The PDK used here is IHP SG13G2 with a modified .lib file: the timing, capacitance and power values were changed, while the .lef, .gds and wire RC files are unchanged. All results below are for the modified .lib, and differ from what the original PDK gives.

===== config.mk =====
export PLATFORM = ihp-sg13g2
export DESIGN_NAME = tmr_fault_logger_flat
export DESIGN_NICKNAME = d
export VERILOG_FILES = /design/src/rtl/tmr_fault_logger_if.sv /design/src/rtl/tmr_fault_logger.sv /design/src/flat_wrapper.sv
export SDC_FILE = /design/constraint.sdc
export NUM_CORES = 1
export LEC_CHECK = 0
export ABC_AREA = 1
export BUFFER_PORTS_ARGS = -buffer_cell sg13g2_buf_4
export CAP_MARGIN = 0
export CORE_MARGIN = 20
export CORE_UTILIZATION = 44
export DETAILED_ROUTE_END_ITERATION = 8
export LIB_FILES = /design/modified/sg13g2_stdcell_typ_1p20V_25C.lib
export PLACE_DENSITY = 0.7
export SLEW_MARGIN = 10
export SYNTH_ARGS = -nofsm -noshare
export SYNTH_HDL_FRONTEND = slang
export SYNTH_SLANG_ARGS = --single-unit

===== constraint.sdc =====
create_clock -name clk -period 1.8 [get_ports clk]
set_input_delay 0.27 -clock clk [delete_from_list [all_inputs] [get_ports clk]]
set_output_delay 0.27 -clock clk [all_outputs]
set_load 0.01 [all_outputs]

===== src/rtl/tmr_fault_logger_if.sv =====
// Record drain interface of the TMR fault logger: valid/ready with the head record fields.
// The logger drives the record (master); the debug/telemetry consumer drives ready (slave).
interface tmr_fault_logger_if #(
    parameter int WIDTH = 128
);
    logic             rec_valid;
    logic             rec_ready;
    logic [2:0]       rec_mask;
    logic [WIDTH-1:0] rec_stamp;

    modport master (
        output rec_valid,
        output rec_mask,
        output rec_stamp,
        input  rec_ready
    );

    modport slave (
        input  rec_valid,
        input  rec_mask,
        input  rec_stamp,
        output rec_ready
    );
endinterface


===== src/rtl/tmr_fault_logger.sv =====
// Monitors the TMR voter fault flags: saturating per-replica event counters, sticky
// persistent-fault flags, and a timestamped FWFT FIFO of fault-pattern changes.
module tmr_fault_logger #(
    parameter int WIDTH   = 128,
    parameter int DEPTH   = 4,
    parameter int CNT_W   = 16,
    parameter int PERSIST = 3
) (
    input  logic                 clk,
    input  logic                 rst_n,
    input  logic [WIDTH-1:0]     q_voted_i,
    input  logic [2:0]           fault_i,
    input  logic                 clear_i,
    tmr_fault_logger_if.master   rec_if,
    output logic [CNT_W-1:0]     fault_cnt0_o,
    output logic [CNT_W-1:0]     fault_cnt1_o,
    output logic [CNT_W-1:0]     fault_cnt2_o,
    output logic [2:0]           persistent_o,
    output logic                 overflow_o
);
    localparam int AW    = (DEPTH > 1) ? $clog2(DEPTH) : 1;
    localparam int RUN_W = $clog2(PERSIST + 1);
    localparam logic [AW:0]      DEPTH_C   = (AW+1)'(DEPTH);
    localparam logic [RUN_W-1:0] PERSIST_C = RUN_W'(PERSIST);

    logic [2:0]       fault_q;
    logic [CNT_W-1:0] cnt_q [3];
    logic [CNT_W-1:0] cnt_d [3];
    logic [RUN_W-1:0] run_q [3];
    logic [RUN_W-1:0] run_d [3];
    logic [2:0]       persistent_q, persistent_d;
    logic             overflow_q, overflow_d;

    logic [2:0]       mem_mask_q  [DEPTH];
    logic [WIDTH-1:0] mem_stamp_q [DEPTH];
    logic [AW-1:0]    wr_ptr_q, wr_ptr_d, rd_ptr_q, rd_ptr_d;
    logic [AW:0]      count_q, count_d, count_after_pop;
    logic [2:0]       head_mask_q, head_mask_d;
    logic [WIDTH-1:0] head_stamp_q, head_stamp_d;

    logic event_w, pop_w, full_w, push_w, drop_w;

    always_comb begin
        event_w = (fault_i != 3'b000) && (fault_i != fault_q);
        pop_w   = (count_q != '0) && rec_if.rec_ready;
        full_w  = (count_q == DEPTH_C);
        push_w  = event_w && (!full_w || pop_w);
        drop_w  = event_w && full_w && !pop_w;

        rd_ptr_d        = pop_w  ? rd_ptr_q + AW'(1) : rd_ptr_q;
        wr_ptr_d        = push_w ? wr_ptr_q + AW'(1) : wr_ptr_q;
        count_after_pop = count_q - (AW+1)'(pop_w);
        count_d         = count_after_pop + (AW+1)'(push_w);

        // Head is registered so the outputs hold the last record once the FIFO drains.
        head_mask_d  = head_mask_q;
        head_stamp_d = head_stamp_q;
        if (count_d != '0) begin
            if (count_after_pop == '0) begin
                head_mask_d  = fault_i;
                head_stamp_d = q_voted_i;
            end else begin
                head_mask_d  = mem_mask_q[rd_ptr_d];
                head_stamp_d = mem_stamp_q[rd_ptr_d];
            end
        end
    end

    always_comb begin
        persistent_d = persistent_q;
        for (int i = 0; i < 3; i++) begin
            cnt_d[i] = cnt_q[i];
            run_d[i] = '0;
            if (fault_i[i] && !fault_q[i] && (cnt_q[i] != '1))
                cnt_d[i] = cnt_q[i] + CNT_W'(1);
            if (fault_i[i])
                run_d[i] = (run_q[i] == PERSIST_C) ? run_q[i] : run_q[i] + RUN_W'(1);
            if (run_d[i] == PERSIST_C)
                persistent_d[i] = 1'b1;
        end
        overflow_d = overflow_q | drop_w;
        if (clear_i) begin
            for (int i = 0; i < 3; i++) begin
                cnt_d[i] = '0;
                run_d[i] = '0;
            end
            persistent_d = '0;
            overflow_d   = 1'b0;
        end
    end

    always_ff @(posedge clk or negedge rst_n) begin
        if (!rst_n) begin
            fault_q      <= '0;
            persistent_q <= '0;
            overflow_q   <= 1'b0;
            wr_ptr_q     <= '0;
            rd_ptr_q     <= '0;
            count_q      <= '0;
            head_mask_q  <= '0;
            head_stamp_q <= '0;
            for (int i = 0; i < 3; i++) begin
                cnt_q[i] <= '0;
                run_q[i] <= '0;
            end
        end else begin
            fault_q      <= fault_i;
            persistent_q <= persistent_d;
            overflow_q   <= overflow_d;
            wr_ptr_q     <= wr_ptr_d;
            rd_ptr_q     <= rd_ptr_d;
            count_q      <= count_d;
            head_mask_q  <= head_mask_d;
            head_stamp_q <= head_stamp_d;
            for (int i = 0; i < 3; i++) begin
                cnt_q[i] <= cnt_d[i];
                run_q[i] <= run_d[i];
            end
        end
    end

    // Storage is only ever read behind valid pointers, so it needs no reset.
    always_ff @(posedge clk) begin
        if (push_w) begin
            mem_mask_q[wr_ptr_q]  <= fault_i;
            mem_stamp_q[wr_ptr_q] <= q_voted_i;
        end
    end

    assign rec_if.rec_valid = (count_q != '0);
    assign rec_if.rec_mask  = head_mask_q;
    assign rec_if.rec_stamp = head_stamp_q;
    assign fault_cnt0_o     = cnt_q[0];
    assign fault_cnt1_o     = cnt_q[1];
    assign fault_cnt2_o     = cnt_q[2];
    assign persistent_o     = persistent_q;
    assign overflow_o       = overflow_q;
endmodule


===== src/flat_wrapper.sv =====
// flat-port wrapper written by rule: the top's interface ports become plain ports
module tmr_fault_logger_flat 
#(
    parameter int WIDTH   = 128,
    parameter int DEPTH   = 4,
    parameter int CNT_W   = 16,
    parameter int PERSIST = 3
)
  (clk, rst_n, q_voted_i, fault_i, clear_i, fault_cnt0_o, fault_cnt1_o, fault_cnt2_o, persistent_o, overflow_o, rec_if_rec_valid, rec_if_rec_mask, rec_if_rec_stamp, rec_if_rec_ready);
  tmr_fault_logger_if #(.WIDTH(WIDTH)) rec_if_i ();
  input  logic clk;
  input  logic rst_n;
  input  logic [WIDTH-1:0] q_voted_i;
  input  logic [2:0] fault_i;
  input  logic clear_i;
  output logic [CNT_W-1:0] fault_cnt0_o;
  output logic [CNT_W-1:0] fault_cnt1_o;
  output logic [CNT_W-1:0] fault_cnt2_o;
  output logic [2:0] persistent_o;
  output logic overflow_o;
  output wire logic [$bits(rec_if_i.rec_valid)-1:0] rec_if_rec_valid;
  output wire logic [$bits(rec_if_i.rec_mask)-1:0] rec_if_rec_mask;
  output wire logic [$bits(rec_if_i.rec_stamp)-1:0] rec_if_rec_stamp;
  input wire logic [$bits(rec_if_i.rec_ready)-1:0] rec_if_rec_ready;
  assign rec_if_rec_valid = rec_if_i.rec_valid;
  assign rec_if_rec_mask = rec_if_i.rec_mask;
  assign rec_if_rec_stamp = rec_if_i.rec_stamp;
  assign rec_if_i.rec_ready = rec_if_rec_ready;
  tmr_fault_logger #(.WIDTH(WIDTH), .DEPTH(DEPTH), .CNT_W(CNT_W), .PERSIST(PERSIST)) u_core (.clk(clk), .rst_n(rst_n), .q_voted_i(q_voted_i), .fault_i(fault_i), .clear_i(clear_i), .rec_if(rec_if_i), .fault_cnt0_o(fault_cnt0_o), .fault_cnt1_o(fault_cnt1_o), .fault_cnt2_o(fault_cnt2_o), .persistent_o(persistent_o), .overflow_o(overflow_o));
endmodule

===== ihp-sg13g2_excerpts/config.mk =====
# Excerpt of ihp-sg13g2/config.mk
# A value set with ?= is a default, which the design's own settings replace.
export DONT_USE_CELLS += \
sg13g2_lgcp_1 \
sg13g2_sighold \
sg13g2_slgcp_1 \
sg13g2_dfrbp_2
export CORE_MARGIN ?= 17.5
export PLACE_DENSITY ?= 0.65
export MIN_ROUTING_LAYER    ?= Metal2
export MAX_ROUTING_LAYER    ?= Metal5

===== ihp-sg13g2_excerpts/tech.lef =====
# Excerpt of ihp-sg13g2/lef/sg13g2_tech.lef
LAYER Metal1
  TYPE ROUTING ;
  DIRECTION HORIZONTAL ;
  PITCH 0.42 ;
  WIDTH 0.16 ;
END Metal1
LAYER Metal2
  TYPE ROUTING ;
  DIRECTION VERTICAL ;
  PITCH 0.48 ;
  WIDTH 0.20 ;
END Metal2
LAYER Metal3
  TYPE ROUTING ;
  DIRECTION HORIZONTAL ;
  PITCH 0.42 ;
  WIDTH 0.20 ;
END Metal3
LAYER Metal4
  TYPE ROUTING ;
  DIRECTION VERTICAL ;
  PITCH 0.48 ;
  WIDTH 0.20 ;
END Metal4
LAYER Metal5
  TYPE ROUTING ;
  DIRECTION HORIZONTAL ;
  PITCH 0.42 ;
  WIDTH 0.20 ;
END Metal5
# Excerpt of ihp-sg13g2/lef/sg13g2_stdcell.lef
SITE CoreSite
  CLASS CORE ;
  SIZE 0.48 BY 3.78 ;
END CoreSite

===== ihp-sg13g2_excerpts/setRC.tcl =====
# Excerpt of ihp-sg13g2/setRC.tcl
# Resistance in kohm and capacitance in pF, per um of wire. Final timing uses extracted values instead.
set_layer_rc -layer Metal2 -resistance 2.53519E-03 -capacitance 1.69121E-04
set_layer_rc -layer Metal3 -resistance 1.54329E-03 -capacitance 1.82832E-04
set_layer_rc -layer Metal4 -resistance 6.31424E-04 -capacitance 1.66454E-04
set_layer_rc -layer Metal5 -resistance 6.84051E-04 -capacitance 8.57431E-05
set_wire_rc -signal -resistance 2.07259E-03 -capacitance 1.73072E-04
set_wire_rc -clock -resistance 2.48603E-03 -capacitance 1.44812E-04

===== ihp-sg13g2_excerpts/modified/cells.lib =====
/* modified .lib (not the original values) */
/* Excerpt of the modified library that the flow read. It holds, for a selection of cell families,
   the type with the most instances after synthesis of the first run. It also covers part of the
   worst setup path after layout of the first run. Some of that path's arcs have their delay table,
   with only the index points near the path's slews and loads. The other tables are samples, cut to
   their first index points. Everything else is left out. */
/* /design/modified/sg13g2_stdcell_typ_1p20V_25C.lib (modified) */
library (sg13g2_stdcell_typ_1p20V_25C) {
  delay_model : table_lookup;
  capacitive_load_unit (1,pf);
  leakage_power_unit : "1pW";
  time_unit : "1ns";
  voltage_unit : "1V";
  nom_voltage : 1.2;
  power_lut_template (POWER_7x7ds1) {
    variable_1 : input_transition_time;
    variable_2 : total_output_net_capacitance;
  }
  lu_table_template (TIMING_DELAY_7x7ds1) {
    variable_1 : input_net_transition;
    variable_2 : total_output_net_capacitance;
  }
  power_lut_template (passive_POWER_7x1ds1) {
    variable_1 : input_transition_time;
  }
  cell (sg13g2_a21oi_1) {
    area : 9.072;
    cell_leakage_power : 88.1473;
    pin (Y) {
      direction : "output";
      function : "!((A1*A2)+B1)";
      max_capacitance : 0.3;
      timing () {
        related_pin : "A2";
        timing_sense : negative_unate;
        timing_type : combinational;
        cell_fall (TIMING_DELAY_7x7ds1) {
          index_1 ("0.0186, 0.0966");
          index_2 ("0.001, 0.0234, 0.039");
          values ( \
            "0.0384792, 0.121654, 0.177983", \
            "0.0638222, 0.154513, 0.211309" \
          );
        }
      }
    }
    pin (A1) {
      direction : "input";
      capacitance : 0.00301392;
    }
    pin (A2) {
      direction : "input";
      capacitance : 0.00304949;
    }
    pin (B1) {
      direction : "input";
      capacitance : 0.00287829;
    }
  }
  cell (sg13g2_and2_1) {
    area : 9.072;
    cell_leakage_power : 67.4289;
    pin (X) {
      direction : "output";
      function : "(A*B)";
      max_capacitance : 0.3;
      timing () {
        related_pin : "A";
        timing_sense : positive_unate;
        timing_type : combinational;
        cell_rise (TIMING_DELAY_7x7ds1) {
          index_1 ("0.0186, 0.0966");
          index_2 ("0.001, 0.0234, 0.039");
          values ( \
            "0.0470712, 0.0959082, 0.126937", \
            "0.0699259, 0.119454, 0.150429" \
          );
        }
      }
    }
    pin (A) {
      direction : "input";
      capacitance : 0.00213575;
    }
    pin (B) {
      direction : "input";
      capacitance : 0.00213034;
    }
  }
  cell (sg13g2_buf_1) {
    area : 7.2576;
    cell_leakage_power : 62.8807;
    pin (X) {
      direction : "output";
      function : "A";
      max_capacitance : 0.3;
      timing () {
        related_pin : "A";
        timing_sense : positive_unate;
        timing_type : combinational;
        cell_rise (TIMING_DELAY_7x7ds1) {
          index_1 ("0.0186, 0.0966, 0.174, 0.3294, 0.6408");
          index_2 ("0.001, 0.0234, 0.039, 0.0648, 0.108");
          values ( \
            "0.0308146, 0.0714953, 0.0985124, 0.143108, 0.217601", \
            "0.0514441, 0.0925214, 0.119582, 0.164108, 0.238715", \
            "0.0643486, 0.105883, 0.132893, 0.177493, 0.252", \
            "0.082403, 0.125676, 0.152635, 0.197034, 0.271454", \
            "0.106675, 0.154385, 0.181113, 0.225455, 0.299598" \
          );
        }
      }
    }
    pin (A) {
      direction : "input";
      capacitance : 0.00199178;
    }
  }
  cell (sg13g2_dfrbpq_1) {
    area : 48.9888;
    cell_leakage_power : 433.939;
    pin (Q) {
      direction : "output";
      function : "IQ";
      max_capacitance : 0.3;
      timing () {
        related_pin : "CLK";
        timing_sense : non_unate;
        timing_type : rising_edge;
        cell_fall (TIMING_DELAY_7x7ds1) {
          index_1 ("0.0186, 0.0966, 0.174");
          index_2 ("0.001, 0.0234");
          values ( \
            "0.0879424, 0.119197", \
            "0.10938, 0.140706", \
            "0.123791, 0.155101" \
          );
        }
      }
    }
    pin (CLK) {
      direction : "input";
      capacitance : 0.00229883;
      internal_power () {
        rise_power (passive_POWER_7x1ds1) {
          index_1 ("0.0186, 0.0966");
          values ( \
            "0.0104945, 0.0101275" \
          );
        }
      }
    }
    pin (D) {
      direction : "input";
      capacitance : 0.00117828;
    }
    pin (RESET_B) {
      direction : "input";
      capacitance : 0.00422193;
    }
    ff (IQ,IQN) {
      clear : "RESET_B'";
      clocked_on : "CLK";
      next_state : "D";
    }
  }
  cell (sg13g2_inv_1) {
    area : 5.4432;
    cell_leakage_power : 25.8313;
    pin (Y) {
      direction : "output";
      function : "!(A)";
      max_capacitance : 0.3;
      timing () {
        related_pin : "A";
        timing_sense : negative_unate;
        timing_type : combinational;
        cell_rise (TIMING_DELAY_7x7ds1) {
          index_1 ("0.0186, 0.0966");
          index_2 ("0.001, 0.0234, 0.039");
          values ( \
            "0.0180969, 0.0747093, 0.112761", \
            "0.0350534, 0.112094, 0.151661" \
          );
        }
      }
    }
    pin (A) {
      direction : "input";
      capacitance : 0.00223661;
    }
  }
  cell (sg13g2_mux2_1) {
    area : 18.144;
    cell_leakage_power : 133.023;
    pin (X) {
      direction : "output";
      function : "(!S*A0)+(S*A1)";
      max_capacitance : 0.3;
      timing () {
        related_pin : "A1";
        timing_sense : positive_unate;
        timing_type : combinational;
        cell_rise (TIMING_DELAY_7x7ds1) {
          index_1 ("0.0186, 0.0966, 0.174");
          index_2 ("0.001, 0.0234");
          values ( \
            "0.0429068, 0.0853656", \
            "0.0619904, 0.105398", \
            "0.0747858, 0.119659" \
          );
        }
      }
    }
    pin (A0) {
      direction : "input";
      capacitance : 0.0020298;
    }
    pin (A1) {
      direction : "input";
      capacitance : 0.00210577;
    }
    pin (S) {
      direction : "input";
      capacitance : 0.00368673;
    }
  }
  cell (sg13g2_nand2_1) {
    area : 7.2576;
    cell_leakage_power : 67.4338;
    pin (Y) {
      direction : "output";
      function : "!(A*B)";
      max_capacitance : 0.3;
      internal_power () {
        related_pin : "B";
        rise_power (POWER_7x7ds1) {
          index_1 ("0.0186, 0.0966, 0.174");
          index_2 ("0.001, 0.0234, 0.039");
          values ( \
            "0.00178388, 0.0019188, 0.00189623", \
            "0.00164437, 0.00179431, 0.00179907", \
            "0.00175076, 0.00173792, 0.00177185" \
          );
        }
      }
    }
    pin (A) {
      direction : "input";
      capacitance : 0.0023376;
    }
    pin (B) {
      direction : "input";
      capacitance : 0.00241228;
    }
  }
  cell (sg13g2_nand3_1) {
    area : 9.072;
    pin (Y) {
      direction : "output";
      function : "!(A*B*C)";
      max_capacitance : 0.3;
      timing () {
        related_pin : "C";
        timing_sense : negative_unate;
        timing_type : combinational;
        cell_rise (TIMING_DELAY_7x7ds1) {
          index_1 ("0.0186, 0.0966, 0.174");
          index_2 ("0.001, 0.0234");
          values ( \
            "0.0225984, 0.0690438", \
            "0.0444626, 0.100506", \
            "0.0570814, 0.126143" \
          );
        }
      }
    }
    pin (A) {
      direction : "input";
      capacitance : 0.00233261;
    }
    pin (B) {
      direction : "input";
      capacitance : 0.00243769;
    }
    pin (C) {
      direction : "input";
      capacitance : 0.00241313;
    }
  }
  cell (sg13g2_nor2_1) {
    area : 7.2576;
    cell_leakage_power : 46.4372;
    pin (Y) {
      direction : "output";
      function : "!(A+B)";
      max_capacitance : 0.3;
      timing () {
        related_pin : "B";
        timing_sense : negative_unate;
        timing_type : combinational;
        cell_rise (TIMING_DELAY_7x7ds1) {
          index_1 ("0.0186, 0.0966");
          index_2 ("0.001, 0.0234, 0.039");
          values ( \
            "0.0269372, 0.127592, 0.196063", \
            "0.0443219, 0.154423, 0.22297" \
          );
        }
      }
    }
    pin (A) {
      direction : "input";
      capacitance : 0.00212848;
    }
    pin (B) {
      direction : "input";
      capacitance : 0.00204334;
    }
  }
  cell (sg13g2_o21ai_1) {
    area : 9.072;
    cell_leakage_power : 53.1888;
    pin (Y) {
      direction : "output";
      function : "!((A1+A2)*B1)";
      max_capacitance : 0.3;
      timing () {
        related_pin : "A1";
        timing_sense : negative_unate;
        timing_type : combinational;
        cell_rise (TIMING_DELAY_7x7ds1) {
          index_1 ("0.0186, 0.0966");
          index_2 ("0.001, 0.0234, 0.039");
          values ( \
            "0.0588205, 0.196792, 0.291266", \
            "0.0839065, 0.225308, 0.320031" \
          );
        }
      }
      internal_power () {
        related_pin : "B1";
        rise_power (POWER_7x7ds1) {
          index_1 ("0.0186, 0.0966");
          index_2 ("0.001, 0.0234");
          values ( \
            "0.00122556, 0.00159721", \
            "0.00111457, 0.0014264" \
          );
        }
      }
    }
    pin (A1) {
      direction : "input";
      capacitance : 0.00306811;
    }
    pin (A2) {
      direction : "input";
      capacitance : 0.00303995;
    }
    pin (B1) {
      direction : "input";
      capacitance : 0.00292076;
    }
  }
  cell (sg13g2_tiehi) {
    area : 7.2576;
    cell_leakage_power : 31.3557;
    pin (L_HI) {
      direction : "output";
      function : "1";
    }
  }
  cell (sg13g2_xnor2_1) {
    area : 14.5152;
    pin (Y) {
      direction : "output";
      function : "!(A^B)";
      max_capacitance : 0.3;
      timing () {
        related_pin : "B";
        timing_sense : non_unate;
        timing_type : combinational;
        cell_rise (TIMING_DELAY_7x7ds1) {
          index_1 ("0.0186, 0.0966");
          index_2 ("0.0234, 0.039, 0.0648");
          values ( \
            "0.090105, 0.135117, 0.209428", \
            "0.108111, 0.153268, 0.227639" \
          );
        }
      }
    }
    pin (A) {
      direction : "input";
      capacitance : 0.0047223;
    }
    pin (B) {
      direction : "input";
      capacitance : 0.00427418;
    }
  }
  cell (sg13g2_xor2_1) {
    area : 14.5152;
    cell_leakage_power : 103.498;
    pin (X) {
      direction : "output";
      function : "(A^B)";
      max_capacitance : 0.3;
    }
    pin (A) {
      direction : "input";
      capacitance : 0.00482603;
    }
    pin (B) {
      direction : "input";
      capacitance : 0.00431391;
    }
  }
}

(results with the modified .lib)
## Word level (Yosys, flattened, before mapping)

Memories as Yosys holds them, arrays and structs flattened.
Index checks and enable logic that the tools add are counted.

| word-level totals | value |
|---|---|
| register bits after elaboration | 199 |
| memory bits (writable) | 524 |
| input port bits | 135 |
| output and inout bits | 184 |
| memories kept | 2 |

| cells by class | value |
|---|---|
| add/sub/neg operators | 10 |
| equal/unequal tests | 11 |
| muxes and demuxes | 21 |
| bitwise gates (word level) | 1 |
| reduce and logical (&&, ||, !) cells | 27 |

Memory list:

| name | depth | bits a word | rd ports | clocked after Yosys merged registers in | wr ports | RTL line | RTL |
|---|---|---|---|---|---|---|---|
| u_core.mem_stamp_q | 4 | 128 | 1 | 0 | 1 | tmr_fault_logger.sv:35 | `logic [WIDTH-1:0] mem_stamp_q [DEPTH];` |
| u_core.mem_mask_q | 4 | 3 | 1 | 0 | 1 | tmr_fault_logger.sv:34 | `logic [2:0] mem_mask_q [DEPTH];` |

Operators by type and width:

| kind | count |
|---|---|
| 128-bit two-way mux | 1 |
| 16-bit by 1-bit adder with 16-bit output, second input constant | 3 |
| 16-bit two-way mux | 3 |
| 48-bit two-way mux | 1 |
| 16-bit inequality test, second input constant | 3 |
| 2-bit two-way mux | 7 |
| 2-bit == test, second input constant | 6 |
| 2-bit nonzero test | 6 |
| 1-bit logical AND | 11 |
| 2-bit by 1-bit adder with 2-bit output, second input constant | 5 |
| 3-bit nonzero test | 3 |
| 1-bit two-way mux | 6 |
| 3-bit two-way mux | 2 |
| 6-bit two-way mux | 1 |
| 1-bit logical NOT | 5 |
| 3-bit by 1-bit adder with 3-bit output | 1 |
| 3-bit == test, second input constant | 1 |
| 3-bit logical NOT | 1 |
| 3-bit inequality test | 1 |
| 3-bit by 1-bit subtractor with 3-bit output | 1 |
| 1-bit logical OR | 1 |
| 1-bit OR | 1 |

## Longest topological paths before layout

Gate-level depths: netlist of the first run.

| depth | value |
|---|---|
| depth after elaboration | 6 |
| gate-level depth with buffers | 16 |

## Worst setup path after synthesis of the first run

OpenSTA, ideal clock, no wires.

| timing | value |
|---|---|
| kind | input -> register |
| from | input port fault_i[2] |
| to | register u_core.head_stamp_q[100] (netlist: u_core.rec_if.rec_stamp[100]) |
| setup time | 0.067 ns |
| arrival | 1.005 ns |
| required time | 1.733 ns |
| path slack | 0.728 ns |
| stages | 16 |
| buffers on the path | 5 |
| cells stage by stage | inv_2 -> nor2_1 -> buf_1 -> a21oi_1 -> nand3_1 -> nand2_1 -> nor2_1 -> buf_2 -> nand3_1 -> nor2b_1 -> nor2_1 -> nand2_1 -> buf_4 -> buf_4 -> buf_4 -> mux2_1 |

| on the way | value |
|---|---|
| word-level cells in the longest chain between the ends | 5 |
| elaborated cells between the ends (all ways) | 6 |

RTL lines:

| what | RTL line | RTL |
|---|---|---|
| from (decl) | flat_wrapper.sv:14 | `input logic [2:0] fault_i;` |
| 3-bit inequality test / 3-bit nonzero test (equally long branches) | tmr_fault_logger.sv:44 | `event_w = (fault_i != 3'b000) && (fault_i != fault_q);` |
| 1-bit logical AND * | tmr_fault_logger.sv:44 |  |
| 1-bit logical AND * | tmr_fault_logger.sv:47 | `push_w = event_w && (!full_w \|\| pop_w);` |
| 3-bit by 1-bit adder with 3-bit output * | tmr_fault_logger.sv:53 | `count_d = count_after_pop + (AW+1)'(push_w);` |
| via u_core.count_d[1] | tmr_fault_logger.sv:37 | `logic [AW:0] count_q, count_d, count_after_pop;` |
| 3-bit nonzero test * | tmr_fault_logger.sv:58 | `if (count_d != '0) begin` |
| to (signal assigned) | tmr_fault_logger.sv:114 | `head_stamp_q <= head_stamp_d;` |
| to (decl) | tmr_fault_logger.sv:39 | `logic [WIDTH-1:0] head_stamp_q, head_stamp_d;` |

The timed path passes the listed nets; every way through them passes the cells marked *.
A chain may end at the register's enable or synchronous reset.

## Worst setup path in the final report of the first run

| timing | value |
|---|---|
| from | register u_core.count_q[2] |
| to | register u_core.head_stamp_q[71] (netlist: u_core.rec_if.rec_stamp[71]) |

| on the way | value |
|---|---|
| word-level cells in the longest chain between the ends | 6 |
| elaborated cells between the ends (all ways) | 13 |

RTL lines:

| what | RTL line | RTL |
|---|---|---|
| from (decl) | tmr_fault_logger.sv:37 |  |
| from (signal assigned) | tmr_fault_logger.sv:112 | `count_q <= count_d;` |
| branches (longest 6 deep; another with 3-bit by 1-bit subtractor with 3-bit output) | - |  |

Several ways; the timed one is not identified.

## The excerpt's cells in the synthesized netlist of the first run

Instances and area:

| cell type | count | total area (um2) |
|---|---|---|
| nand2_1 | 1129 | 8193.8 |
| dfrbpq_1 | 723 | 35418.9 |
| o21ai_1 | 529 | 4799.1 |
| nand3_1 | 311 | 2821.4 |
| a21oi_1 | 285 | 2585.5 |
| buf_1 | 211 | 1531.4 |
| inv_1 | 189 | 1028.8 |
| mux2_1 | 131 | 2376.9 |
| nor2_1 | 73 | 529.8 |
| xor2_1 | 6 | 87.1 |
| and2_1 | 3 | 27.2 |
| xnor2_1 | 2 | 29.0 |
| tiehi | 1 | 7.3 |
| other types (12) | 167 | 1801.7 |
| total | 3760 | 61237.8 |

## Worst setup path after layout of the first run, arc by arc

With extracted wires. A load is pins plus wire; the timer also models wire resistance, so a delay can differ from the table's value at that load.

| start of the path | value |
|---|---|
| kind | register -> register |
| launch clock arrival | 0.1897 ns |

Arc by arc:

| cell type | timing arc | transitions | wire delay to the input (ns) | slew at the input (ns) | load (pF) | arc delay (ns) | output arrival (ns) |
|---|---|---|---|---|---|---|---|
| dfrbpq_1 | CLK to Q | rise to fall | 0.0000 | 0.0146 | 0.0166 | 0.1084 | 0.2980 |
| nor2_1 | B to Y | fall to rise | 0.0003 | 0.0336 | 0.0062 | 0.0543 | 0.3526 |
| nand2b_1 | B to Y | rise to fall | 0.0000 | 0.0528 | 0.0312 | 0.1292 | 0.4819 |
| nand2_1 | A to Y | fall to rise | 0.0002 | 0.1341 | 0.0076 | 0.0559 | 0.5380 |
| xnor2_1 | B to Y | rise to rise | 0.0000 | 0.0433 | 0.0443 | 0.1555 | 0.6935 |
| buf_1 | A to X | rise to rise | 0.0009 | 0.1914 | 0.0466 | 0.1465 | 0.8408 |
| buf_1 | A to X | rise to rise | 0.0033 | 0.1212 | 0.0306 | 0.1090 | 0.9531 |
| buf_1 | A to X | rise to rise | 0.0008 | 0.0813 | 0.0379 | 0.1129 | 1.0668 |
| buf_1 | A to X | rise to rise | 0.0009 | 0.0991 | 0.0168 | 0.0807 | 1.1484 |
| buf_1 | A to X | rise to rise | 0.0002 | 0.0478 | 0.0348 | 0.0988 | 1.2474 |
| nand2_1 | A to Y | rise to fall | 0.0003 | 0.0912 | 0.0069 | 0.0581 | 1.3058 |
| nand3_1 | C to Y | fall to rise | 0.0001 | 0.0438 | 0.0050 | 0.0384 | 1.3444 |
| a21oi_1 | A2 to Y | rise to fall | 0.0000 | 0.0342 | 0.0036 | 0.0533 | 1.3978 |
| a21oi_1 | B1 to Y | fall to rise | 0.0000 | 0.0376 | 0.0042 | 0.0618 | 1.4595 |
| mux2_1 | A1 to X | rise to rise | 0.0000 | 0.0554 | 0.0014 | 0.0527 | 1.5123 |

| end of the path | value |
|---|---|
| arrival | 1.5123 ns |
| required time | 1.9285 ns |
| path slack | 0.4162 ns |

(results with the modified .lib)
==> impl_metrics.toml, run 1 <==
[clocking]
clk_pin_slew_worst_paths_ns = 0.01
cts_buffer_depth = 3
cts_root_buffer = "buf_16"
clkSinkCount = 723
ctsResizeCount = 0
htree_levels = 4
clkLatencyLatePin_ns = 0.20
cts_tree = "done"
cts_hold_buf = 0
cts_buffers = 108
postCtsSetupBuffers = 0

[routing]
wire_per_inst_um = 25.1
vias = 27400
antenna_left = 0
metal4_length_mm = 2.21
wl_mm = 122
drc = 0
dr.pass1.iters = 5
wl_metal2_mm = 64.4
drtIter0Drc = 1257
via_per_inst = 5.61
dr_wl_metal3_mm = 55.8
highest_layer = "Metal4"

[timing]
worst_clock_skew_ns = 0.00773
rsz0062_at_grt = "false"
tightest_slew_ns = 0.324
fmaxAchievable_mhz = 723
finalCritPeriodShare_pct = 76.9
min_period_ns = 1.38
slew_viol_final = 0
setup_tns_ns = 0
drv_fanout = 1
slew_headroom_pct = 87.1
hold_violations = 0
setup_viol = 0

[outcome]
violations = "max-fanout violations"
status = "finished with violations"

[global_route]
grt-ovfl-total = 0
grt_pass1_vias = 27900
grt_max_degree = 17
grt_pass1_wl_mm = 190
grt_util_all_layers_pct = 9.18
antenna_found_initial = 0

[finish]
fin_cells = 4879
final_cell_mix = "1,129 x nand2_1, 723 x dfrbpq_1, 529 x o21ai_1, 524 x tiehi, 400 x buf_1"
drive_gt1_share_pct = 10.7
post-route-util_pct = 55.6
final_nets = 5010
fillers = 7399
area_growth_pct = 24.0
final_common_cell = "nand2_1"
antenna_cells = 0

[worst_setup_path]
crit_path_end_kind = "register"
cp.required_ns = 1.93
worstPathArrival_ns = 1.51
start_kind = "register"
worstSetupPathType = "register to register"
crit_fanout = 8

[die]
die_height_um = 413
initial_core_util_pct = 44.8
die-area_um2 = 171000
rows = 97
num_io_pins = 319
coreArea_um2 = 137000
dieWidth_um = 413
taps = 0

[job]
cap_violations = 0

[logic_synthesis]
ys_ff_latch = 723
syn_area_per_cell_um2 = 16.3
syn_inst = 3760
yosys.area.top_type = "dfrbpq_1"
yosys-top-cells-area = "dfrbpq_1 58%, nand2_1 13%, o21ai_1 7.8%, nand3_1 4.6%, a21oi_1 4.2%"
synth_top_cell_area_share_pct = 57.8
seq_area_frac_synth_pct = 57.8
syn_area_um2 = 61200
synth_cell_types = 25
synth_warnings = 1

[min_path]
hold_path_class = "primary input to register"

[placed_design]
port_buffers = 318
gp_congestion = 0.537
hpwl_mm = 94.5
placed_cells = 4765

[pwr]
p_leak_nw = 2460
peakVddDrop_mv = 32.0
power.density_nw_per_um2 = 852
==> logic make-up after synthesis <==
kind of cell | share of synthesized area (%)
AOI/OAI and AO/OA | 12.1
xor gates and xnor gates | 0.190
buffers and inverters | 5.62
DFF | 57.8
muxes | 3.88
other | 0.0119
and+or+nand+nor | 20.4
==> cell usage after synthesis (all sizes together) <==
cell type	number
nor3	37
nor4	3
a21oi	285
dfrbpq	723
o21ai	529
nand2	1156
xor2	6
nand2b	5
mux2	131
nand3	311
nor2b	3
tiehi	1
nand4	10
buf	288
xnor2	2
inv	193
nor2	73
and2	3
a22oi	1
==> worst paths after layout <==
path | start | to | slack, ns | cells after the start
worst max-delay path | u_core.count_q[2] | u_core.rec_if.rec_stamp[71] | 0.42 | 14
worst min-delay path | fault_i[2] | u_core.fault_q[2] | 0.14 | 1
worst max register to register | u_core.count_q[2] | u_core.rec_if.rec_stamp[71] | 0.42 | 14
worst min register to register | u_core.run_q[2] | u_core.run_q[2] | 0.16 | 1
max in group asynchronous | rst_n | u_core.rec_if.rec_stamp[88] | 1.11 | 5
min in group asynchronous | rst_n | u_core.fault_cnt1_o[11] | 0.30 | 2
==> through the flow <==
stage / hold slack, ns / setup slack [ns] / instance area [µm²] / power (W)
after floorplan: 0.147 / 0.728 / 65000 / 0.0445
after global placement: 0.152 / 0.320 / 70800 / 0.0522
after detailed placement: 0.160 / 0.294 / 70800 / 0.0528
after CTS: 0.0683 / 0.348 / 76000 / 0.0652
after global routing: 0.0549 / 0.219 / 76000 / 0.0689
final: 0.138 / 0.416 / 76000 / 0.0647
==> layer usage <==
layer   track usage [%]  up-vias
Metal5                0        -
Metal4                0        0
Metal3             15.4      373
Metal2             21.9    12300
Metal1                -    14700
==> cell type report <==
cell class | count | area [µm²] | share of cell area [%]
tie cells | 524 | 3800 | 5.01
repair buffers | 770 | 8140 | 10.7
inverters | 193 | 1060 | 1.39
clock buffers | 114 | 5170 | 6.81
multi-input cells | 2555 | 22400 | 29.5
flip-flops and latches | 723 | 35400 | 46.6
==> sequential cells by signal (all words and copies together) (netlist names) <==
name and cells:
u_core.rd_ptr_q 2, u_core.fault_cnt1_o 16, u_core.run_q 6, u_core.mem_stamp_q 512, u_core.wr_ptr_q 2, u_core.mem_mask_q 12
u_core.count_q 3, u_core.rec_if.rec_stamp 128, u_core.fault_cnt0_o 16, u_core.fault_cnt2_o 16, u_core.rec_if.rec_mask 3, u_core.fault_q 3
u_core.overflow_o 1, u_core.persistent_o 3
==> power by group <==
part / total, W / switching, W / internal, W
logic: 0.0199 / 0.0119 / 0.00797
clock network: 0.0122 / 0.00423 / 0.00793
registers: 0.0327 / 0.00208 / 0.0306
==> worst max-delay path, cell delays in order (launching register included) <==
cell and delay [ns]:
dfrbpq_1 0.11, nor2_1 0.05, nand2b_1 0.13, nand2_1 0.06
xnor2_1 0.16, buf_1 0.15, buf_1 0.11, buf_1 0.11
buf_1 0.08, buf_1 0.10, nand2_1 0.06, nand3_1 0.04
a21oi_1 0.05, a21oi_1 0.06, mux2_1 0.05
(Power assumes the default switching activity.)
==> inputs of run 2 (changes only) <==
--- a/config.mk
+++ b/config.mk
@@ -5,14 +5,14 @@
 export SDC_FILE = /design/constraint.sdc
 export NUM_CORES = 1
 export LEC_CHECK = 0
-export ABC_AREA = 1
+export ABC_AREA = 0
 export BUFFER_PORTS_ARGS = -buffer_cell sg13g2_buf_4
 export CAP_MARGIN = 0
 export CORE_MARGIN = 20
 export CORE_UTILIZATION = 44
 export DETAILED_ROUTE_END_ITERATION = 8
 export LIB_FILES = /design/modified/sg13g2_stdcell_typ_1p20V_25C.lib
-export PLACE_DENSITY = 0.7
+export PLACE_DENSITY = 0.72
 export SLEW_MARGIN = 10
 export SYNTH_ARGS = -nofsm -noshare
 export SYNTH_HDL_FRONTEND = slang
==> constraint.sdc (replaced) <==
create_clock -name clk -period 1.2 [get_ports clk]
set_input_delay 0.18 -clock clk [delete_from_list [all_inputs] [get_ports clk]]
set_output_delay 0.18 -clock clk [all_outputs]
set_load 0.01 [all_outputs]
(results with the modified .lib)
==> run 2 against run 1 <==
- critical path depth shrank 3
- via count fell by 21%
- largest power group unchanged
- register-to-register slack got worse by 0.29 ns
- the run still ends with max-fanout violations unresolved
- highest routed layer unchanged
- synthesized cell count shrank 19%
- first-iteration DRC count decreased by 40%
- largest cell class unchanged
- combinational power is 52% higher
==> impl_metrics.toml, run 2 <==
[pwr]
swShare_pct = 23.9
power.switching_w = 0.0235
power.density_nw_per_um2 = 1250
intPower_w = 0.0748
power_frac_comb_pct = 30.9
p_leak_nw = 2690
power.total_w = 0.0983
peakVddDrop_mv = 19.8
clkPwrFrac_pct = 18.6
seqPwrFrac_pct = 50.5

[outcome]
status = "finished with violations"
violations = "max-fanout violations"

[timing]
finalCritPeriodShare_pct = 90.6
fin_hold_ws_ns = 0.107
drv_fanout = 1
fmaxAchievable_mhz = 920
setup_viol = 0
slew_viol_final = 0
worst_clock_skew_ns = 0.0414
min_period_ns = 1.09
slew_headroom_pct = 89.9
fin_ws_ns = 0.113
tightest_slew_ns = 0.254
hold_violations = 0
rsz0062_at_grt = "false"

[routing]
drtIter0Drc = 749
via_per_inst = 5.32
antenna_left = 0
wl_metal2_mm = 59.3
metal4_length_um = 891
vias = 21700
dr.pass1.iters = 4
wl_mm = 114
wire_per_inst_um = 27.9
drc = 0
dr_wl_metal3_mm = 53.5

[worst_setup_path]
critPathLaunch = "fault_i[0]"
max_stage_delay_ns = 0.23
path_cells = "dlygate4sd3_1 > buf_4 > nor3_1 > a22oi_1 > and2_1 > buf_8 > nand4_1 > buf_4 > buf_4 > buf_2 > mux2_1"
start_kind = "primary input"
slowest_stage = "dlygate4sd3_1"
crit_path_end_kind = "register"
r2r-start = "u_core.count_q[1]"
cp.required_ns = 1.31
reg2reg_slack_ns = 0.13
worstPathArrival_ns = 1.20
cp-endpoint = "u_core.mem_stamp_q[2][108]"
r2r_cells = 9
reg2reg_to = "u_core.rec_if.rec_stamp[120]"
crit_fanout = 8
cpMostUsedCell = "buf_4"
worstSetupPathType = "primary input to register"

[global_route]
grt_pass1_wl_mm = 171
grt_pass1_vias = 23600
grt-ovfl-total = 0
antenna_found_initial = 0
grt_util_all_layers_pct = 8.10
grt_max_degree = 17

[logic_synthesis]
seq_area_frac_synth_pct = 55.1
synth_compound_area_share_pct = 3.43
yosysMostFrequentCell = "mux2_1"
synth-xor-area-share_pct = 1.04
synth-simple-area-share_pct = 3.94
syn_inst = 3041
ys_ff_latch = 723
synthMuxAreaShare_pct = 26.0
synth_warnings = 1
synth_cell_types = 32
yosys-top-cells-area = "dfrbpq_1 55%, mux2_1 26%, inv_1 4.6%, a221oi_1 3.0%, buf_1 2.4%"
syn_area_um2 = 64300
syn_area_per_cell_um2 = 21.1
ys.flop_type = "dfrbpq_1"
synth_top_cell_area_share_pct = 55.1
yosys.area.top_type = "dfrbpq_1"
synthTopCellsByCount = "920 x mux2_1, 723 x dfrbpq_1, 541 x inv_1"
synth_comb_area_leader = "multiplexers"

[job]
cap_violations = 0

[finish]
final_cell_mix = "920 x mux2_1, 723 x dfrbpq_1, 541 x inv_1, 524 x tiehi, 372 x buf_4"
drive_gt1_share_pct = 14.6
area_growth_pct = 22.5
final_nets = 4209
largest_register_ff_count = 512
regMostFlops = "u_core.mem_stamp_q"
final_common_cell = "mux2_1"
antenna_cells = 0

[clocking]
clkLatencyLatePin_ns = 0.22
htree_levels = 4
cts_buffers = 108
clk_pin_slew_worst_paths_ns = 0.01
cts_buffer_depth = 3
cts_root_buffer = "buf_16"
clkSinkCount = 723
cts_tree = "done"

[die]
taps = 0
dieWidth_um = 422
initial_core_util_pct = 44.6
die-area_um2 = 178000
rows = 100
num_io_pins = 319
die_height_um = 422
coreArea_um2 = 144000

[min_path]
min_path_cells = 2
hold_path_class = "primary input to register"

[placed_design]
gp_congestion = 0.525
port_buffers = 318
pre_cts_ws_ns = -0.0771
hpwl_mm = 86.5
[run 2: cell count changes in the layout (fill, tap and decap cells not counted), moves of 205 or more]
cell     delta
mux2_1    +789
a21oi_1   -264
nand3_1   -290
nand2_1  -1102
buf_1     -205
inv_1     +352
o21ai_1   -522
[run 2: kinds of logic after synthesis]
logic type | Yosys count
mux | 920
buf+inv | 882
flops | 723
simple gates | 306
compound gates | 163
xor+xnor | 46
other cells | 1
[run 2: critical path: cells and delay by family]
| family | cells | cell delay [ns] |
|---|---|---|
| buffers and inverters | 6 | 0.59 |
| AND/OR/NAND/NOR | 3 | 0.19 |
| AO/OA/AOI/OAI | 1 | 0.13 |
| multiplexers | 1 | 0.10 |
[run 2: cell type report]
class	instances	area (µm²)
multi-input combinational	1435	22100
tie	524	3800
fill	7356	65500
inverter	543	2960
sequential	723	35400
timing repair buffer	739	9270
clock buffer	114	5170
[run 2: repair_timing]
item                                    4_1_cts  5_1_grt
gates resized for setup                       0        3
endpoints found under the setup margin        0       79
hold buffers                                  2       67
hold endpoints to repair                      5      251
setup buffers                                 0        2
[run 2: through the flow]
stage | std cells | TNS [ns] | cell area, µm² | utilization, %
2_1_floorplan | 3564 | 0 | 68100 | -
3_3_place_gp | 3893 | -4.96 | 72400 | 50.2
3_5_place_dp | 3893 | -4.75 | 72400 | 50.2
4_1_cts | 4009 | 0 | 77600 | 53.8
5_1_grt | 4078 | 0 | 78700 | 54.6
6_report | 4078 | 0 | 78700 | 54.6
[run 2: how the worst min path moves through the flow]
stage	from	to	slack, ns
finish	q_voted_i[75]	u_core.mem_stamp_q[3][75]	0.11
global route	q_voted_i[124]	u_core.mem_stamp_q[1][124]	0.001
CTS	q_voted_i[54]	u_core.mem_stamp_q[3][54]	0.006
detailed placement	u_core.run_q[0]	u_core.run_q[0]	0.16
global placement	u_core.run_q[0]	u_core.run_q[0]	0.15
floorplan	u_core.run_q[2]	u_core.run_q[2]	0.15
[run 2: layer usage]
| layer | GRT usage [%] | up-vias | part of all wire, % |
|---|---|---|---|
| Metal5 | 0 | - | 0 |
| Metal4 | 0.0352 | 0 | 0.78 |
| Metal3 | 14.1 | 147 | 47 |
| Metal2 | 18.6 | 9482 | 52 |
| Metal1 | - | 12100 | - |
[run 2: power groups by stage]
stage	Clock [W]	Sequential, W	Combinational [W]
after floorplan	0	0.0489	0.0203
after global placement	0	0.0497	0.0299
after detailed placement	0	0.0499	0.0304
after CTS	0.0185	0.0498	0.0306
after global routing	0.0194	0.0506	0.0338
final	0.0183	0.0496	0.0303
==> inputs of run 3 (changes only) <==
==> constraint.sdc (replaced) <==
create_clock -name clk -period 1.2 [get_ports clk]
set_input_delay 0.24 -clock clk [delete_from_list [all_inputs] [get_ports clk]]
set_output_delay 0.24 -clock clk [all_outputs]
set_load 0.01 [all_outputs]
(results with the modified .lib)
==> run 3 against run 2 <==
- the flow still finishes with violations (max-fanout violations)
- highest routed layer unchanged
- register-to-register slack got worse by 0.04 ns
- largest cell class unchanged
- total power increased by 0.71%
- clock power about the same
- via count decreased by 0.25%
- count of clock-buffer cells in the layout unchanged
- design area decreased by 0.86%
- core utilization decreased by 0.47 points
- flip-flop and latch count unchanged
==> impl_metrics.toml, run 3 (synthesis gave the netlist of run 2 again) <==
[die]
taps = 0
rows = 100
die_height_um = 422
die-area_um2 = 178000
coreArea_um2 = 144000
initial_core_util_pct = 44.6
num_io_pins = 319
dieWidth_um = 422

[timing]
rsz0062_at_grt = "false"
tightest_slew_ns = 0.241
min_period_ns = 1.11
drv_fanout = 1
fmaxAchievable_mhz = 898
worst_clock_skew_ns = 0.0106
hold_violations = 0
fin_hold_ws_ns = 0.120
finalCritPeriodShare_pct = 92.8
setup_viol = 0
setup_tns_ns = 0
slew_headroom_pct = 90.4
slew_viol_final = 0
fin_ws_ns = 0.0869

[routing]
drtIter0Drc = 814
vias = 21600
dr.pass1.iters = 5
antenna_left = 0
highest_layer = "Metal4"
via_per_inst = 5.37
wl_mm = 113
drc = 0
dr_wl_metal3_mm = 53.6
metal4_length_mm = 1.09
wire_per_inst_um = 28.1
wl_metal2_mm = 58.5

[clocking]
cts_hold_buf = 0
cts_tree = "done"
ctsResizeCount = 0
cts_buffers = 108
postCtsSetupBuffers = 0
clkSinkCount = 723
htree_levels = 4
cts_buffer_depth = 3
clkLatencyLatePin_ns = 0.20
cts_root_buffer = "buf_16"
clk_pin_slew_worst_paths_ns = 0.01

[worst_setup_path]
crit_fanout = 8
worstSetupPathType = "register to register"
start_kind = "register"
critPathLaunch = "u_core.count_q[1]"
max_stage_delay_ns = 0.24
slowest_stage = "a221oi_1"
r2r-start = "u_core.count_q[1]"
path_cells = "or3_1 > and3_1 > xnor2_1 > buf_4 > buf_2 > mux2_1 > a221oi_1 > buf_1 > mux2_1"
cp_top_family = "buffers and inverters"
crit_path_end_kind = "register"
cpMostUsedCell = "mux2_1"
worstPathArrival_ns = 1.24
cp.required_ns = 1.33
critPathBufInv = 3

[finish]
area_growth_pct = 21.4
final_cell_mix = "920 x mux2_1, 723 x dfrbpq_1, 541 x inv_1, 524 x tiehi, 371 x buf_4"
drive_gt1_share_pct = 15.4
final_nets = 4160
largest_register_ff_count = 512
fin_cells = 4030
final_common_cell = "mux2_1"
antenna_cells = 0
regMostFlops = "u_core.mem_stamp_q"
fillers = 7453

[placed_design]
hpwl_mm = 87.7
pre_cts_ws_ns = -0.0580
port_buffers = 318
placed_cells = 3915
gp_congestion = 0.523

[pwr]
p_leak_nw = 2690
peakVddDrop_mv = 15.6
power.density_nw_per_um2 = 1270

[job]
cap_violations = 0

[outcome]
violations = "max-fanout violations"
status = "finished with violations"

[global_route]
grt_util_all_layers_pct = 8.12
grt-ovfl-total = 0
grt_max_degree = 17
grt_pass1_wl_mm = 171
grt_pass1_vias = 23700
antenna_found_initial = 0

[min_path]
min_from = "fault_i[0]"
hold_path_class = "primary input to register"
==> run 3: cell types whose count changed in the layout (fill, tap and decap cells not counted) <==
cell           delta
inv_4             +1
buf_1             -4
buf_2             +6
buf_4             -1
buf_16            -1
buf_8            +20
dlygate4sd3_1    -69
==> run 3: worst paths after layout <==
path	to	slack, ns	depth (start not counted)
worst max-delay path	u_core.rec_if.rec_stamp[60]	0.09	9
worst min-delay path	u_core.fault_q[0]	0.12	1
worst max register to register	u_core.rec_if.rec_stamp[60]	0.09	9
worst min register to register	u_core.run_q[0]	0.16	1
max in group asynchronous	u_core.fault_cnt0_o[14]	0.68	4
min in group asynchronous	u_core.rec_if.rec_stamp[42]	0.21	1
==> run 3: worst register-to-register path, stage delays in order, from the launching register on <==
cell and delay, ns:
dfrbpq_1 0.12, or3_1 0.13, and3_1 0.07, xnor2_1 0.08, buf_4 0.10, buf_2 0.09
mux2_1 0.10, a221oi_1 0.24, buf_1 0.09, mux2_1 0.05
==> run 3: layout make-up <==
| class | instances | area (µm²) | area share (%) |
|---|---|---|---|
| multi-input combinational | 1435 | 22100 | 28.3 |
| tie | 524 | 3800 | 4.87 |
| clock inverter | 1 | 10.9 | 0.0139 |
| clock buffer | 114 | 5130 | 6.58 |
| timing repair buffer | 690 | 8610 | 11.0 |
| inverter | 543 | 2960 | 3.79 |
| sequential | 723 | 35400 | 45.4 |
==> run 3: per-layer routing <==
| layer | up-vias | track usage [%] |
|---|---|---|
| Metal1 | 12000 | - |
| Metal2 | 9471 | 18.6 |
| Metal3 | 200 | 14.2 |
| Metal4 | 0 | 0.0258 |
| Metal5 | - | 0 |
==> run 3: stage by stage <==
step / area [µm²] / power, W / util [%]
final: 78000 / 0.0989 / 54.1
after global routing: 78000 / 0.104 / 54.1
after CTS: 78000 / 0.0999 / 54.1
after detailed placement: 72900 / 0.0813 / 50.5
after global placement: 72900 / 0.0805 / 50.5
after floorplan: 68100 / 0.0692 / -
==> run 3: where the power goes <==
group | internal [W] | total [W] | switching [W]
Combinational | 0.0171 | 0.0311 | 0.0140
Clock | 0.0118 | 0.0182 | 0.00640
Sequential | 0.0464 | 0.0497 | 0.00323
